**config.mk**
```make
export PLATFORM = ihp-sg13g2
export DESIGN_NAME = imem_loader
export DESIGN_NICKNAME = d
export VERILOG_FILES = /design/src/rtl/imem_loader_pkg.sv /design/src/rtl/loader_xsum.sv /design/src/rtl/imem_loader.sv
export SDC_FILE = /design/constraint.sdc
export NUM_CORES = 1
export LEC_CHECK = 0
export BUFFER_PORTS_ARGS = -buffer_cell sg13g2_buf_2
export CORE_MARGIN = 20
export CORE_UTILIZATION = 51
export DETAILED_ROUTE_END_ITERATION = 7
export GPL_ROUTABILITY_DRIVEN = 0
export HOLD_SLACK_MARGIN = 0.12
export PLACE_DENSITY_LB_ADDON = 0.3
export SETUP_SLACK_MARGIN = 0.2
export SYNTH_ARGS = -nofsm -noshare
export SYNTH_HDL_FRONTEND = slang
export SYNTH_HIERARCHICAL = 1
export SYNTH_SLANG_ARGS = --single-unit
```
**constraint.sdc**
```tcl
create_clock -name clk -period 4.67 [get_ports clk]
set_clock_uncertainty 0.1 [all_clocks]
set_input_delay 0.2335 -clock clk [delete_from_list [all_inputs] [get_ports clk]]
set_output_delay 0.2335 -clock clk [all_outputs]
set_load 0.05 [all_outputs]
```
**src/rtl/imem_loader_pkg.sv**
```systemverilog
// Shared types and constants for the instruction memory loader.
package imem_loader_pkg;

    typedef enum logic [2:0] {
        HDR_HI,
        HDR_LO,
        DATA_HI,
        DATA_LO,
        CHK,
        DONE,
        ERR
    } state_t;

    localparam logic [7:0] CHK_INIT = 8'h00;
    localparam int         WORD_W   = 16;
    localparam int         BYTE_W   = 8;

endpackage

```
**src/rtl/loader_xsum.sv**
```systemverilog
// XOR accumulator for the payload checksum of an instruction load.
// Clear has priority over enable so a restart always begins from CHK_INIT.
module loader_xsum
    import imem_loader_pkg::*;
(
    input  logic              clk,
    input  logic              rst_n,
    input  logic              clr,
    input  logic              en,
    input  logic [BYTE_W-1:0] din,
    output logic [BYTE_W-1:0] sum
);

    logic [BYTE_W-1:0] sum_q;
    logic [BYTE_W-1:0] sum_d;

    // Next accumulator value: clear, fold in a byte, or hold.
    always_comb begin
        sum_d = sum_q;
        if (clr) begin
            sum_d = CHK_INIT;
        end else if (en) begin
            sum_d = sum_q ^ din;
        end
    end

    // Accumulator register.
    always_ff @(posedge clk or negedge rst_n) begin
        if (!rst_n) begin
            sum_q <= CHK_INIT;
        end else begin
            sum_q <= sum_d;
        end
    end

    assign sum = sum_q;

endmodule

```
**src/rtl/imem_loader.sv**
```systemverilog
// Instruction memory loader: frames a byte stream as a 16-bit word count,
// big-endian 16-bit instructions and (optionally) an XOR checksum, writes
// each word to the instruction RAM and releases the CPU reset on success.
// Build option: define LOADER_CHECKSUM_EN to add the trailing checksum byte
// and its compare; without it a load completes after the last word.
module imem_loader
    import imem_loader_pkg::*;
#(
    parameter int ADDR_W = 8
) (
    input  logic              clk,
    input  logic              rst_n,
    input  logic [7:0]        s_data,
    input  logic              s_valid,
    output logic              s_ready,
    input  logic              reload,
    output logic              mem_we,
    output logic [ADDR_W-1:0] mem_addr,
    output logic [15:0]       mem_wdata,
    output logic [15:0]       words_loaded,
    output logic              done,
    output logic              err,
    output logic              cpu_rst_n
);

    // Word count is 16 bits wide, so compare against DEPTH with one extra
    // bit to cover a full 2**16-word memory.
    localparam int               DEPTH   = 1 << ADDR_W;
    localparam logic [WORD_W:0]  DEPTH_W = 17'(DEPTH);

    state_t              state_q, state_d;
    logic [WORD_W-1:0]   count_q, count_d;
    logic [BYTE_W-1:0]   hi_q, hi_d;
    logic                mem_we_q, mem_we_d;
    logic [ADDR_W-1:0]   mem_addr_q, mem_addr_d;
    logic [WORD_W-1:0]   mem_wdata_q, mem_wdata_d;
    logic [WORD_W-1:0]   words_q, words_d;
    logic                done_q, done_d;
    logic                err_q, err_d;

    logic                accept;
    logic [WORD_W-1:0]   hdr_count;
    logic                oversize;
    logic                last_word;

    assign s_ready   = !reload && (state_q inside {HDR_HI, HDR_LO, DATA_HI, DATA_LO, CHK});
    assign accept    = s_valid && s_ready;
    assign hdr_count = {count_q[15:8], s_data};
    assign oversize  = {1'b0, hdr_count} > DEPTH_W;
    assign last_word = (words_q + 16'd1) == count_q;

`ifdef LOADER_CHECKSUM_EN
    logic [BYTE_W-1:0] xsum;
    logic              xsum_en;

    assign xsum_en = accept && ((state_q == DATA_HI) || (state_q == DATA_LO));

    loader_xsum u_xsum (
        .clk   (clk),
        .rst_n (rst_n),
        .clr   (reload),
        .en    (xsum_en),
        .din   (s_data),
        .sum   (xsum)
    );
`endif

    // Framing state machine and write-port/status next values.
    always_comb begin
        state_d     = state_q;
        count_d     = count_q;
        hi_d        = hi_q;
        mem_we_d    = 1'b0;
        mem_addr_d  = mem_addr_q;
        mem_wdata_d = mem_wdata_q;
        words_d     = words_q;
        done_d      = done_q;
        err_d       = err_q;

        if (reload) begin
            state_d = HDR_HI;
            count_d = '0;
            words_d = '0;
            done_d  = 1'b0;
            err_d   = 1'b0;
        end else begin
            case (state_q)
                HDR_HI: begin
                    if (accept) begin
                        count_d = {s_data, 8'h00};
                        state_d = HDR_LO;
                    end
                end
                HDR_LO: begin
                    if (accept) begin
                        count_d = hdr_count;
                        if (oversize) begin
                            err_d   = 1'b1;
                            state_d = ERR;
                        end else if (hdr_count == '0) begin
`ifdef LOADER_CHECKSUM_EN
                            state_d = CHK;
`else
                            state_d = DONE;
`endif
                        end else begin
                            state_d = DATA_HI;
                        end
                    end
                end
                DATA_HI: begin
                    if (accept) begin
                        hi_d    = s_data;
                        state_d = DATA_LO;
                    end
                end
                DATA_LO: begin
                    if (accept) begin
                        mem_we_d    = 1'b1;
                        mem_addr_d  = words_q[ADDR_W-1:0];
                        mem_wdata_d = {hi_q, s_data};
                        words_d     = words_q + 16'd1;
                        if (last_word) begin
`ifdef LOADER_CHECKSUM_EN
                            state_d = CHK;
`else
                            state_d = DONE;
`endif
                        end else begin
                            state_d = DATA_HI;
                        end
                    end
                end
`ifdef LOADER_CHECKSUM_EN
                CHK: begin
                    if (accept) begin
                        if (s_data == xsum) begin
                            done_d  = 1'b1;
                            state_d = DONE;
                        end else begin
                            err_d   = 1'b1;
                            state_d = ERR;
                        end
                    end
                end
`endif
                DONE: begin
`ifndef LOADER_CHECKSUM_EN
                    done_d = 1'b1;
`endif
                end
                ERR: begin
                    state_d = ERR;
                end
                default: begin
                    state_d = HDR_HI;
                end
            endcase
        end
    end

    // State, framing and output registers.
    always_ff @(posedge clk or negedge rst_n) begin
        if (!rst_n) begin
            state_q     <= HDR_HI;
            count_q     <= '0;
            hi_q        <= '0;
            mem_we_q    <= 1'b0;
            mem_addr_q  <= '0;
            mem_wdata_q <= '0;
            words_q     <= '0;
            done_q      <= 1'b0;
            err_q       <= 1'b0;
        end else begin
            state_q     <= state_d;
            count_q     <= count_d;
            hi_q        <= hi_d;
            mem_we_q    <= mem_we_d;
            mem_addr_q  <= mem_addr_d;
            mem_wdata_q <= mem_wdata_d;
            words_q     <= words_d;
            done_q      <= done_d;
            err_q       <= err_d;
        end
    end

    assign mem_we       = mem_we_q;
    assign mem_addr     = mem_addr_q;
    assign mem_wdata    = mem_wdata_q;
    assign words_loaded = words_q;
    assign done         = done_q;
    assign err          = err_q;
    assign cpu_rst_n    = done_q;

endmodule

```
---- Word level (Yosys, flattened, before mapping) ----
Index checks and enable logic that the tools add are counted.
operators by class
  $add $sub $neg .......................... 1
  equal/unequal tests ..................... 13
  mux-type cells .......................... 25
  bitwise operators ....................... 1
  reduce and logical (&&, ||, !) cells .... 20
  $lt $le $gt $ge ......................... 1
operators by type and width
  operator                                                               number
  16-bit 2-to-1 mux                                                      5
  16-bit one-hot mux with 2 select lines                                 1
  3-bit 2-to-1 mux                                                       8
  3-bit one-hot mux with 6 select lines                                  1
  16-bit by 1-bit adder with 16-bit output, second input constant        1
  16-bit equality test                                                   1
  16-bit by 9-bit > comparator with 1-bit output, second input constant  1
  16-bit logical NOT                                                     1
  3-bit AND reduction                                                    5
  3-bit != test, second input constant                                   4
  2-bit nonzero test                                                     6
  3-bit equality test, second input constant                             3
  1-bit 2-to-1 mux                                                       9
  8-bit 2-to-1 mux                                                       1
  3-bit by 2-bit equality test with 1-bit output, second input constant  2
  5-bit AND reduction                                                    1
  5-bit nonzero test                                                     1
  2-bit != test, second input constant                                   2
  3-bit by 1-bit equality test with 1-bit output, second input constant  1
  3-bit logical NOT                                                      1
  3-bit nonzero test                                                     1
  1-bit logical AND                                                      2
  2-bit AND reduction                                                    1
  1-bit logical NOT                                                      1
  1-bit NOT                                                              1
storage, ports and cells
  word-level logic and storage cells ...... 71
  output and inout bits ................... 45
  register bits ........................... 70

---- Logic depth before layout (Yosys ltp) ----
Gate-level depths: netlist of run 1.
  word-level depth ........................ 7
  mapped depth ............................ 8
  mapped depth without buffers ............ 6

---- Least setup slack after synthesis of run 1 ----
No wires, ideal clock.
  kind .................................... register to register
  start point ............................. register words_q[1] (netlist: words_loaded[1])
  end point ............................... register state_q[1]
  period minus slack after synthesis ...... 1732 ps
  slack ................................... 2938 ps
  path buffers ............................ 0
  data required time ...................... 4448 ps
  data arrival time ....................... 1510 ps
  setup time .............................. 122 ps
  cell stages (with the launch flop) ...... 7
  path through ............................ dfrbpq_1 -> nand4_1 -> nor4_2 -> mux2_1 -> a221oi_1 -> and4_1 -> a21oi_2
between the ends
  longest elaborated chain between the ends .. 6
ends and longest elaborated chain
  what                                      RTL line            RTL
  start: declaration                        imem_loader.sv:37   logic [WORD_W-1:0] words_q, words_d;
  start signal: assignment                  imem_loader.sv:181  words_q <= words_d;
  16-bit by 1-bit adder with 16-bit output  imem_loader.sv:50   assign last_word = (words_q + 16'd1) == count_q;
  16-bit equality test                      imem_loader.sv:50
  3-bit 2-to-1 mux                          imem_loader.sv:123  if (last_word) begin
  3-bit 2-to-1 mux                          imem_loader.sv:118  if (accept) begin
  3-bit one-hot mux with 6 select lines     imem_loader.sv:87   case (state_q)
  3-bit 2-to-1 mux                          imem_loader.sv:80   if (reload) begin
  end signal: assignment                    imem_loader.sv:175  state_q <= state_d;
  end: declaration                          imem_loader.sv:31   state_t state_q, state_d;
Every way passes these cells. The select of a mux whose other input is x is not followed.
A chain may end at the register's enable or synchronous reset.

---- Worst setup path in the final report of run 1 ----
  start point ............................. register state_q[0]
  end point ............................... register mem_wdata_q[14] (netlist: mem_wdata[14])
between the ends
  longest elaborated chain between the ends .. 5
  elaborated cells between the ends (all ways) .. 9
  classes of those cells .................. eq/ne (4); reduce/logical (5)
ends and longest elaborated chain
  what                                                                    RTL line            RTL
  3-bit by 1-bit equality test with 1-bit output (tied with other cells)  imem_loader.sv:46   assign s_ready = !reload && (state_q inside {HDR_HI, HDR_LO, DATA_HI, DATA_LO, CHK});
  5-bit nonzero test                                                      imem_loader.sv:46
  1-bit logical AND                                                       imem_loader.sv:46
  1-bit logical AND                                                       imem_loader.sv:47   assign accept = s_valid && s_ready;
  3-bit AND reduction (no source line) (*)                                n/a
  end signal: assignment                                                  imem_loader.sv:180  mem_wdata_q <= mem_wdata_d;
  end: declaration                                                        imem_loader.sv:36   logic [WORD_W-1:0] mem_wdata_q, mem_wdata_d;
Mark *: on every way between the ends. The rest lies on a longest branch, timed or not.

==> impl_metrics.ini, run 1 <==
[yosys]
syn-num-nets = 374
syn_avg_cell_area_sq_um = 18.2
yosysWarnings = 3
ys_ff_latch = 70
syn_inst = 362
yosys-top-cells-area = dfrbpq_1 (52%), mux2_1 (10%), nor2_1 (4.0%)
yosysTopAreaCell = dfrbpq_1
synth.distinct_cells = 31
syn_area_sq_um = 6580
yosysSeqAreaShare_pct = 52.1
synth_top_area_share_pct = 52.1

[sta]
rsz0062_at_grt = no
fin_hold_ws_ns = 0.153
drv_fanout = 1
max_freq_mhz = 455
post-route-period-util_pct = 47.0
hold_violations = 0
period_needed_ns = 2.20
fin_tns_setup_ns = 0
maxSlewViolCount = 0
setup_viol = 0
slew_headroom_pct = 80.1
worstMarginPinSlew_ns = 0.500

[min_path]
min-delay-start = reload
hp-class = in2reg
hold_depth = 3

[floorplan]
die_h_microns = 154
io_pins = 57
dieArea_sq_um = 23600
n_tap_cell = 0
initial_core_util_pct = 53.0
die_w_microns = 154
core_region_area_sq_um = 12400
rows = 29

[layout]
fin_nets = 469
final_area_sq_um = 7710
synthToLayoutAreaGrowth_pct = 17.1
fill_cells = 603
diodes = 0
drive_gt1_share_pct = 16.6

[route]
drt_first_iter_violations = 180
wl_per_cell_microns = 26.3
dr.pass1.iters = 4
ant_nets = 0
vias = 2887
drc = 0
wl_metal2_microns = 6870
wl_metal4_microns = 240
via_per_inst = 6.21
wl_microns = 12200
wl_metal3_microns = 5110

[worst_setup_path]
endpoint = mem_wdata[14]$_DFFE_PN0P_
crit_fanout = 8
worstSetupStartpointType = flip-flop
rr_endpoint = mem_wdata[14]$_DFFE_PN0P_
cp-end-kind = flip-flop
cp_data_required_time_ns = 4.79
crit_type = reg2reg
crit_arrival_ns = 2.32
r2r_slack_ns = 2.47
rr_startpoint = state_q[0]$_DFFE_PN0P_
ff2ff_path_depth = 6
critical_path.startpoint = state_q[0]$_DFFE_PN0P_

[global_routing]
antenna_found_initial = 0
grt-busiest-layer = Metal2
grt_util_metal4_pct = 0.0777
grt_pass1_wl_microns = 19100
grt_max_degree = 17
grt.total_usage_pct = 7.25
grt-ovfl-total = 0
grt_pass1_vias = 2950
grt_use_metal2_pct = 19.5
use_metal3_pct = 10.6

[clock_network]
cts.sinks = 70
cts_max_level = 4
clk_pin_slew_ns = 0.03
clk_latency_ns = 0.34
cts_buffer_depth = 2
cts_tree = done
cts_root_buffer = buf_4
postCtsSetupRepairBufs = 0
numCtsBuffers = 17

[run_status]
violations = max-fanout violations
status = complete, but fails checks

[placement]
dpl_cell_area_sq_um = 7100
hpwl_microns = 9110
portBuffers = 56

[job]
cap_violations = 0

[pwr]
p_per_area_nw_per_um2 = 191
p_leak_nw = 345
finalPower_mw = 1.47
vdd_ir_drop_max_v = 0.00306
-- what timing repair did --
action | 4_1_cts | 5_1_grt
endpoints found under the hold margin | 39 | 0
hold buffers | 10 | 0
gates resized for setup | 0 | 0
-- report_power, final --
| group | internal [mW] | switching [mW] |
|---|---|---|
| clock | 0.265 | 0.170 |
| sequential | 0.877 | 0.0208 |
| combinational | 0.0579 | 0.0824 |
| total | 1.20 | 0.273 |
-- worst min path at each step --
stage / to / slack, ns
2_1_floorplan: count_q[7]$_DFFE_PN0P_ / 0.18
4_1_cts: cpu_rst_n$_DFFE_PN0P_ / 0.15
3_3_place_gp: err$_DFFE_PN0P_ / 0.18
6_report: cpu_rst_n$_DFFE_PN0P_ / 0.15
5_1_grt: cpu_rst_n$_DFFE_PN0P_ / 0.15
3_5_place_dp: err$_DFFE_PN0P_ / 0.19
-- critical path, cell delays in order (launching register included) --
cell and delay (ns):
dfrbpq_1 0.20, nor2b_1 0.17, nand3_1 0.33, nor2_1 0.51
buf_1 0.30, buf_1 0.25, mux2_1 0.21
-- cells by family after synthesis --
kind of cell | Yosys count | synth area share (%)
DFF | 70 | 52.1
buffers and inverters | 38 | 4.63
muxes | 37 | 10.2
and+or+nand+nor | 147 | 20.2
AOI/OAI and AO/OA | 42 | 6.72
xor gates and xnor gates | 28 | 6.17
-- layout by cell type (no fill, tap or decap), types with 2 or more instances in the layout --
master          n
nand4_1         6
a221oi_1        6
nor2_1         36
nor2b_1         6
a21oi_1        16
and3_1          3
a22oi_1         9
dlygate4sd3_1  10
and4_1          4
and4_2          2
nand3_1        13
a21o_1          2
nand2_1        31
o21ai_1         8
xnor2_1        18
mux2_1         37
and2_1          6
xor2_1         10
nand3b_1        8
buf_2          56
nand2b_1       13
buf_1          28
nor4_1          7
nor3_1          8
buf_8          16
inv_1          30
dfrbpq_1       70
or2_1           2
-- registers in the layout (all words and copies together), names as in the netlist --
register	cells
err	1
mem_addr	8
cpu_rst_n	1
words_loaded	16
count_q	16
state_q	3
mem_wdata	16
mem_we	1
hi_q	8
-- metrics by stage --
step	worst slack, ns	util (%)	cells
2_1_floorplan	2.94	-	362
3_3_place_gp	2.57	57.2	428
3_5_place_dp	2.46	57.2	428
4_1_cts	2.45	62.1	465
5_1_grt	2.29	62.1	465
6_report	2.47	62.1	465
-- synth_stat cells (all sizes together) --
master and number:
a21o 2, a21oi 17, a221oi 6, a22oi 9, and2 6, and3 3
and4 6, buf 18, dfrbpq 70, inv 20, mux2 37, nand2 31
nand2b 13, nand3 13, nand3b 8, nand4 6, nor2 36, nor2b 6
nor3 8, nor4 8, o21ai 8, or2 2, or3 1, xnor2 18
xor2 10
-- layout make-up --
cell class	count	area (sq um)	area share [%]
inverter	20	109	1.41
sequential	70	3430	44.5
timing repair buffer	94	875	11.3
clock inverter	10	54.4	0.706
multi-input combinational	254	2850	37.0
clock buffer	17	392	5.08
-- layer usage --
layer / share of wire (%) / up-vias
Metal3: 42 / 54
Metal2: 56 / 1322
Metal1: - / 1509
Metal4: 2.0 / 2
Metal5: 0.11 / -
Note: power is estimated with default switching activity, not from simulation.
==> inputs of run 2 (changes only) <==
==> constraint.sdc (replaced) <==
create_clock -name clk -period 1.8 [get_ports clk]
set_clock_uncertainty 0.1 [all_clocks]
set_input_delay 0.09 -clock clk [delete_from_list [all_inputs] [get_ports clk]]
set_output_delay 0.09 -clock clk [all_outputs]
set_load 0.05 [all_outputs]
==> impl_metrics.ini, run 2 (synthesis gave the netlist of run 1 again) <==
[pwr]
p_int_mw = 3.14
comb_power_share_pct = 9.6
p_leak_nw = 338
pwr-share-seq_pct = 60.4
p_clk_share_pct = 30.0
vdd_ir_drop_max_v = 0.00606
p_per_area_nw_per_um2 = 492
switchingPower_mw = 0.716
finalPower_mw = 3.86
sw_frac_of_total_pct = 18.6

[sta]
max_freq_mhz = 632
setup_viol = 0
hold_violations = 0
fin_tns_setup_ns = 0
period_needed_ns = 1.58
rsz0062_at_grt = yes
worstMarginPinSlew_ns = 0.349
fin_hold_ws_ns = 0.173
slew_headroom_pct = 86.1
drv_fanout = 1
post-route-period-util_pct = 87.9
maxSlewViolCount = 0

[global_routing]
grt_pass1_wl_microns = 19500
grt.total_usage_pct = 7.40
grt-ovfl-total = 0
grt_pass1_vias = 3082
antenna_found_initial = 0
grt_max_degree = 17

[floorplan]
n_tap_cell = 0
initial_core_util_pct = 53.0
core_region_area_sq_um = 12400
rows = 29
dieArea_sq_um = 23600
die_h_microns = 154
die_w_microns = 154
io_pins = 57

[route]
drt_first_iter_violations = 162
vias = 2956
via_per_inst = 6.17
wl_per_cell_microns = 25.9
ant_nets = 0
wl_microns = 12400
drc = 0
dr.pass1.iters = 4

[layout]
layout_common_cells = dfrbpq_1 (66), buf_2 (58), buf_1 (39)
synthToLayoutAreaGrowth_pct = 19.0
instances_no_fill = 479
diodes = 0
final_util_pct = 63.1
drive_gt1_share_pct = 17.5
layout_commonest_cell = dfrbpq_1
fin_nets = 479
fill_cells = 599

[worst_setup_path]
cp-end-kind = flip-flop
crit_type = reg2reg
crit_fanout = 7
r2r_slack_ns = 0.22
crit_arrival_ns = 1.70
worstSetupStartpointType = flip-flop
cp_data_required_time_ns = 1.92

[placement]
numPlacedInstances = 436
hpwl_microns = 9370
portBuffers = 56

[min_path]
hp-class = in2reg

[clock_network]
numCtsBuffers = 17
cts.sinks = 70
clk_latency_ns = 0.34
cts_root_buffer = buf_4
clk_pin_slew_ns = 0.03
cts_max_level = 4
cts_buffer_depth = 2
cts_tree = done

[job]
cap_violations = 0

[run_status]
status = complete, but fails checks
violations = max-fanout violations
run 2: changes by cell type in the layout (fill, tap and decap cells not counted), sizes merged:
| cell | delta |
|---|---|
| dlygate4sd3 | +1 |
| buf | +13 |
run 2: power groups by stage:
| stage | sequential (mW) | combinational [mW] | clock, mW |
|---|---|---|---|
| 2_1_floorplan | 2.42 | 0.157 | 0 |
| 3_3_place_gp | 2.35 | 0.347 | 0 |
| 3_5_place_dp | 2.35 | 0.352 | 0 |
| 4_1_cts | 2.33 | 0.369 | 1.17 |
| 5_1_grt | 2.34 | 0.400 | 1.24 |
| 6_report | 2.33 | 0.371 | 1.16 |
run 2: repair_timing:
item / CTS / global route
hold buffers: 11 / 0
endpoints found under the hold margin: 54 / 0
endpoints found under the setup margin: 0 / 5
setup buffers: 0 / 1
resized for setup: 0 / 1
run 2: metrics by stage:
| stage | instance area (sq um) | setup slack [ns] |
|---|---|---|
| 6_report | 7840 | 0.217 |
| 3_5_place_dp | 7170 | 0.246 |
| 3_3_place_gp | 7170 | 0.298 |
| 2_1_floorplan | 6590 | 0.215 |
| 5_1_grt | 7840 | 0.116 |
| 4_1_cts | 7820 | 0.225 |
run 2: final timing paths:
check | start | endpoint | cells past startpoint
max | words_loaded[2]$_DFFE_PN0P_ | state_q[1]$_DFFE_PN0P_ | 7
min | reload | cpu_rst_n$_DFFE_PN0P_ | 3
max reg2reg | words_loaded[2]$_DFFE_PN0P_ | state_q[1]$_DFFE_PN0P_ | 7
min reg2reg | err$_DFFE_PN0P_ | err$_DFFE_PN0P_ | 2
max in group asynchronous | rst_n | words_loaded[15]$_DFFE_PN0P_ | 4
min in group asynchronous | rst_n | count_q[14]$_DFFE_PN0P_ | 2
run 2: critical path, cell delays in order, from the launching register on:
cell and delay (ns):
dfrbpq_2 0.23, and4_1 0.27, nand4_1 0.21, xnor2_1 0.14, a221oi_1 0.17, buf_2 0.14, and4_1 0.16, a21oi_2 0.05
run 2: layer usage:
| layer | routed length (microns) | vias to the layer above | track usage (%) |
|---|---|---|---|
| Metal5 | 0 | - | 0 |
| Metal4 | 318 | 0 | 0 |
| Metal1 | - | 1521 | - |
| Metal3 | 5520 | 46 | 11.4 |
| Metal2 | 6590 | 1389 | 19.1 |
run 2: cell type report:
type / instances / area (sq um) / area share [%]
sequential: 70 / 3440 / 43.9
multi-input combinational: 254 / 2860 / 36.4
timing repair buffer: 104 / 960 / 12.2
clock buffer: 21 / 421 / 5.37
inverter: 20 / 109 / 1.39
clock inverter: 10 / 54.4 / 0.695
==> inputs of run 3 (changes only) <==
--- a/config.mk
+++ b/config.mk
@@ -10,8 +10,10 @@
 export CORE_UTILIZATION = 51
 export DETAILED_ROUTE_END_ITERATION = 7
 export GPL_ROUTABILITY_DRIVEN = 0
+export GPL_TIMING_DRIVEN = 1
 export HOLD_SLACK_MARGIN = 0.12
 export PLACE_DENSITY_LB_ADDON = 0.3
+export REMOVE_ABC_BUFFERS = 1
 export SETUP_SLACK_MARGIN = 0.2
 export SYNTH_ARGS = -nofsm -noshare
 export SYNTH_HDL_FRONTEND = slang
==> impl_metrics.ini, run 3 (synthesis gave the netlist of run 1 again) <==
[pwr]
vdd_ir_drop_max_v = 0.00465
p_leak_nw = 325
finalPower_mw = 3.83
p_per_area_nw_per_um2 = 478

[sta]
worstMarginPinSlew_ns = 0.313
hold_violations = 0
max_freq_mhz = 653
finalWorstSetupSlack_ns = 0.269
rsz0062_at_grt = no
period_needed_ns = 1.53
drv_fanout = 1
post-route-period-util_pct = 85.0
maxSlewViolCount = 0
fin_tns_setup_ns = 0
setup_viol = 0
slew_headroom_pct = 87.5

[layout]
drive_gt1_share_pct = 19.0
fin_nets = 493
final_util_pct = 64.5
multiInputGateArea_sq_um = 2850
diodes = 0
seq_area_sq_um = 3440
layout_commonest_cell = dfrbpq_1
synthToLayoutAreaGrowth_pct = 21.7
layout_common_cells = dfrbpq_1 (66), buf_2 (64), mux2_1 (37)
fill_cells = 623

[floorplan]
die_h_microns = 154
initial_core_util_pct = 53.0
dieArea_sq_um = 23600
core_region_area_sq_um = 12400
n_tap_cell = 0
die_w_microns = 154
io_pins = 57
rows = 29

[clock_network]
cts.sinks = 70
clk_pin_slew_ns = 0.04
numCtsBuffers = 17
cts_max_level = 4
cts_root_buffer = buf_4
cts_tree = done
cts_buffer_depth = 2
clk_latency_ns = 0.33

[worst_setup_path]
critical-path-top-delay-family = buffers and inverters
crit_arrival_ns = 1.64
path_cells = buf_1 > nor2_1 > nor2b_2 > nand2_1 > a21oi_1 > dlygate4sd3_1
worstSetupStartpointType = flip-flop
crit_fanout = 8
slowest_delay_ns = 0.40
cp-end-kind = flip-flop
crit_slowest_cell = dlygate4sd3_1
rr_startpoint = state_q[2]$_DFFE_PN0P_
cp_data_required_time_ns = 1.91
crit_type = reg2reg
critical_path.startpoint = state_q[2]$_DFFE_PN0P_
critical_path_buf_inv_count = 2

[route]
vias = 2973
via_per_inst = 6.08
wl_microns = 12400
drc = 0
drt_first_iter_violations = 140
ant_nets = 0
dr.pass1.iters = 4
wl_per_cell_microns = 25.3

[job]
cap_violations = 0

[global_routing]
antenna_found_initial = 0
grt-ovfl-total = 0
grt_pass1_wl_microns = 19400
grt_pass1_vias = 3023
grt_max_degree = 17
grt.total_usage_pct = 7.23

[placement]
portBuffers = 56
hpwl_microns = 9290
pre_cts_slack_ns = 0.202

[run_status]
status = complete, but fails checks
violations = max-fanout violations

[min_path]
min-delay-start = err$_DFFE_PN0P_
hp-class = reg2reg
## run 3: worst paths after layout
path / endpoint / depth (start not counted) / slack [ns]
setup / recovery: count_q[9]$_DFFE_PN0P_ / 6 / 0.27
hold / removal: err$_DFFE_PN0P_ / 2 / 0.20
setup reg to reg: count_q[9]$_DFFE_PN0P_ / 6 / 0.27
hold reg to reg: err$_DFFE_PN0P_ / 2 / 0.20
max in group asynchronous: mem_wdata[7]$_DFFE_PN0P_ / 5 / 0.80
min in group asynchronous: words_loaded[2]$_DFFE_PN0P_ / 2 / 0.25
## run 3: per-stage QoR
| step | instances | hold slack, ns | cell area (sq um) |
|---|---|---|---|
| 6_report | 489 | 0.198 | 8010 |
| 2_1_floorplan | 344 | 0.0427 | 6390 |
| 3_3_place_gp | 437 | 0.181 | 7170 |
| 4_1_cts | 483 | 0.201 | 7930 |
| 5_1_grt | 489 | 0.213 | 8010 |
| 3_5_place_dp | 437 | 0.189 | 7170 |
## run 3: tightest hold or removal path, delay by kind of cell (launching register included)
kind / cells / cell delay [ns]
buf+inv: 1 / 0.03
compound gates: 1 / 0.05
flops: 1 / 0.18
## run 3: metal layers
metal   wire length [microns]  GRT usage (%)  vias to the layer above
Metal5                      0              0                        -
Metal4                    433         0.0583                        0
Metal3                   5190           10.9                       70
Metal2                   6770           18.9                     1357
Metal1                      -              -                     1546
## run 3: final cells by class
type,instances,share of cell area (%)
clock inverters,10,0.679
clock buffers,17,4.89
repair buffers,118,14.6
flip-flops and latches,70,42.9
inverters,20,1.36
multi-input cells,254,35.6
## run 3: repair_timing
action | in CTS | in global routing
hold endpoints to repair | 58 | 0
hold buffers | 19 | 0
setup buffers | 0 | 6
resized for setup | 1 | 8
pin swaps | 1 | 7
endpoints found under the setup margin | 1 | 26
## run 3: power breakdown
group | switching (mW) | internal [mW]
logic | 0.214 | 0.167
clock network | 0.433 | 0.685
registers | 0.0525 | 2.28
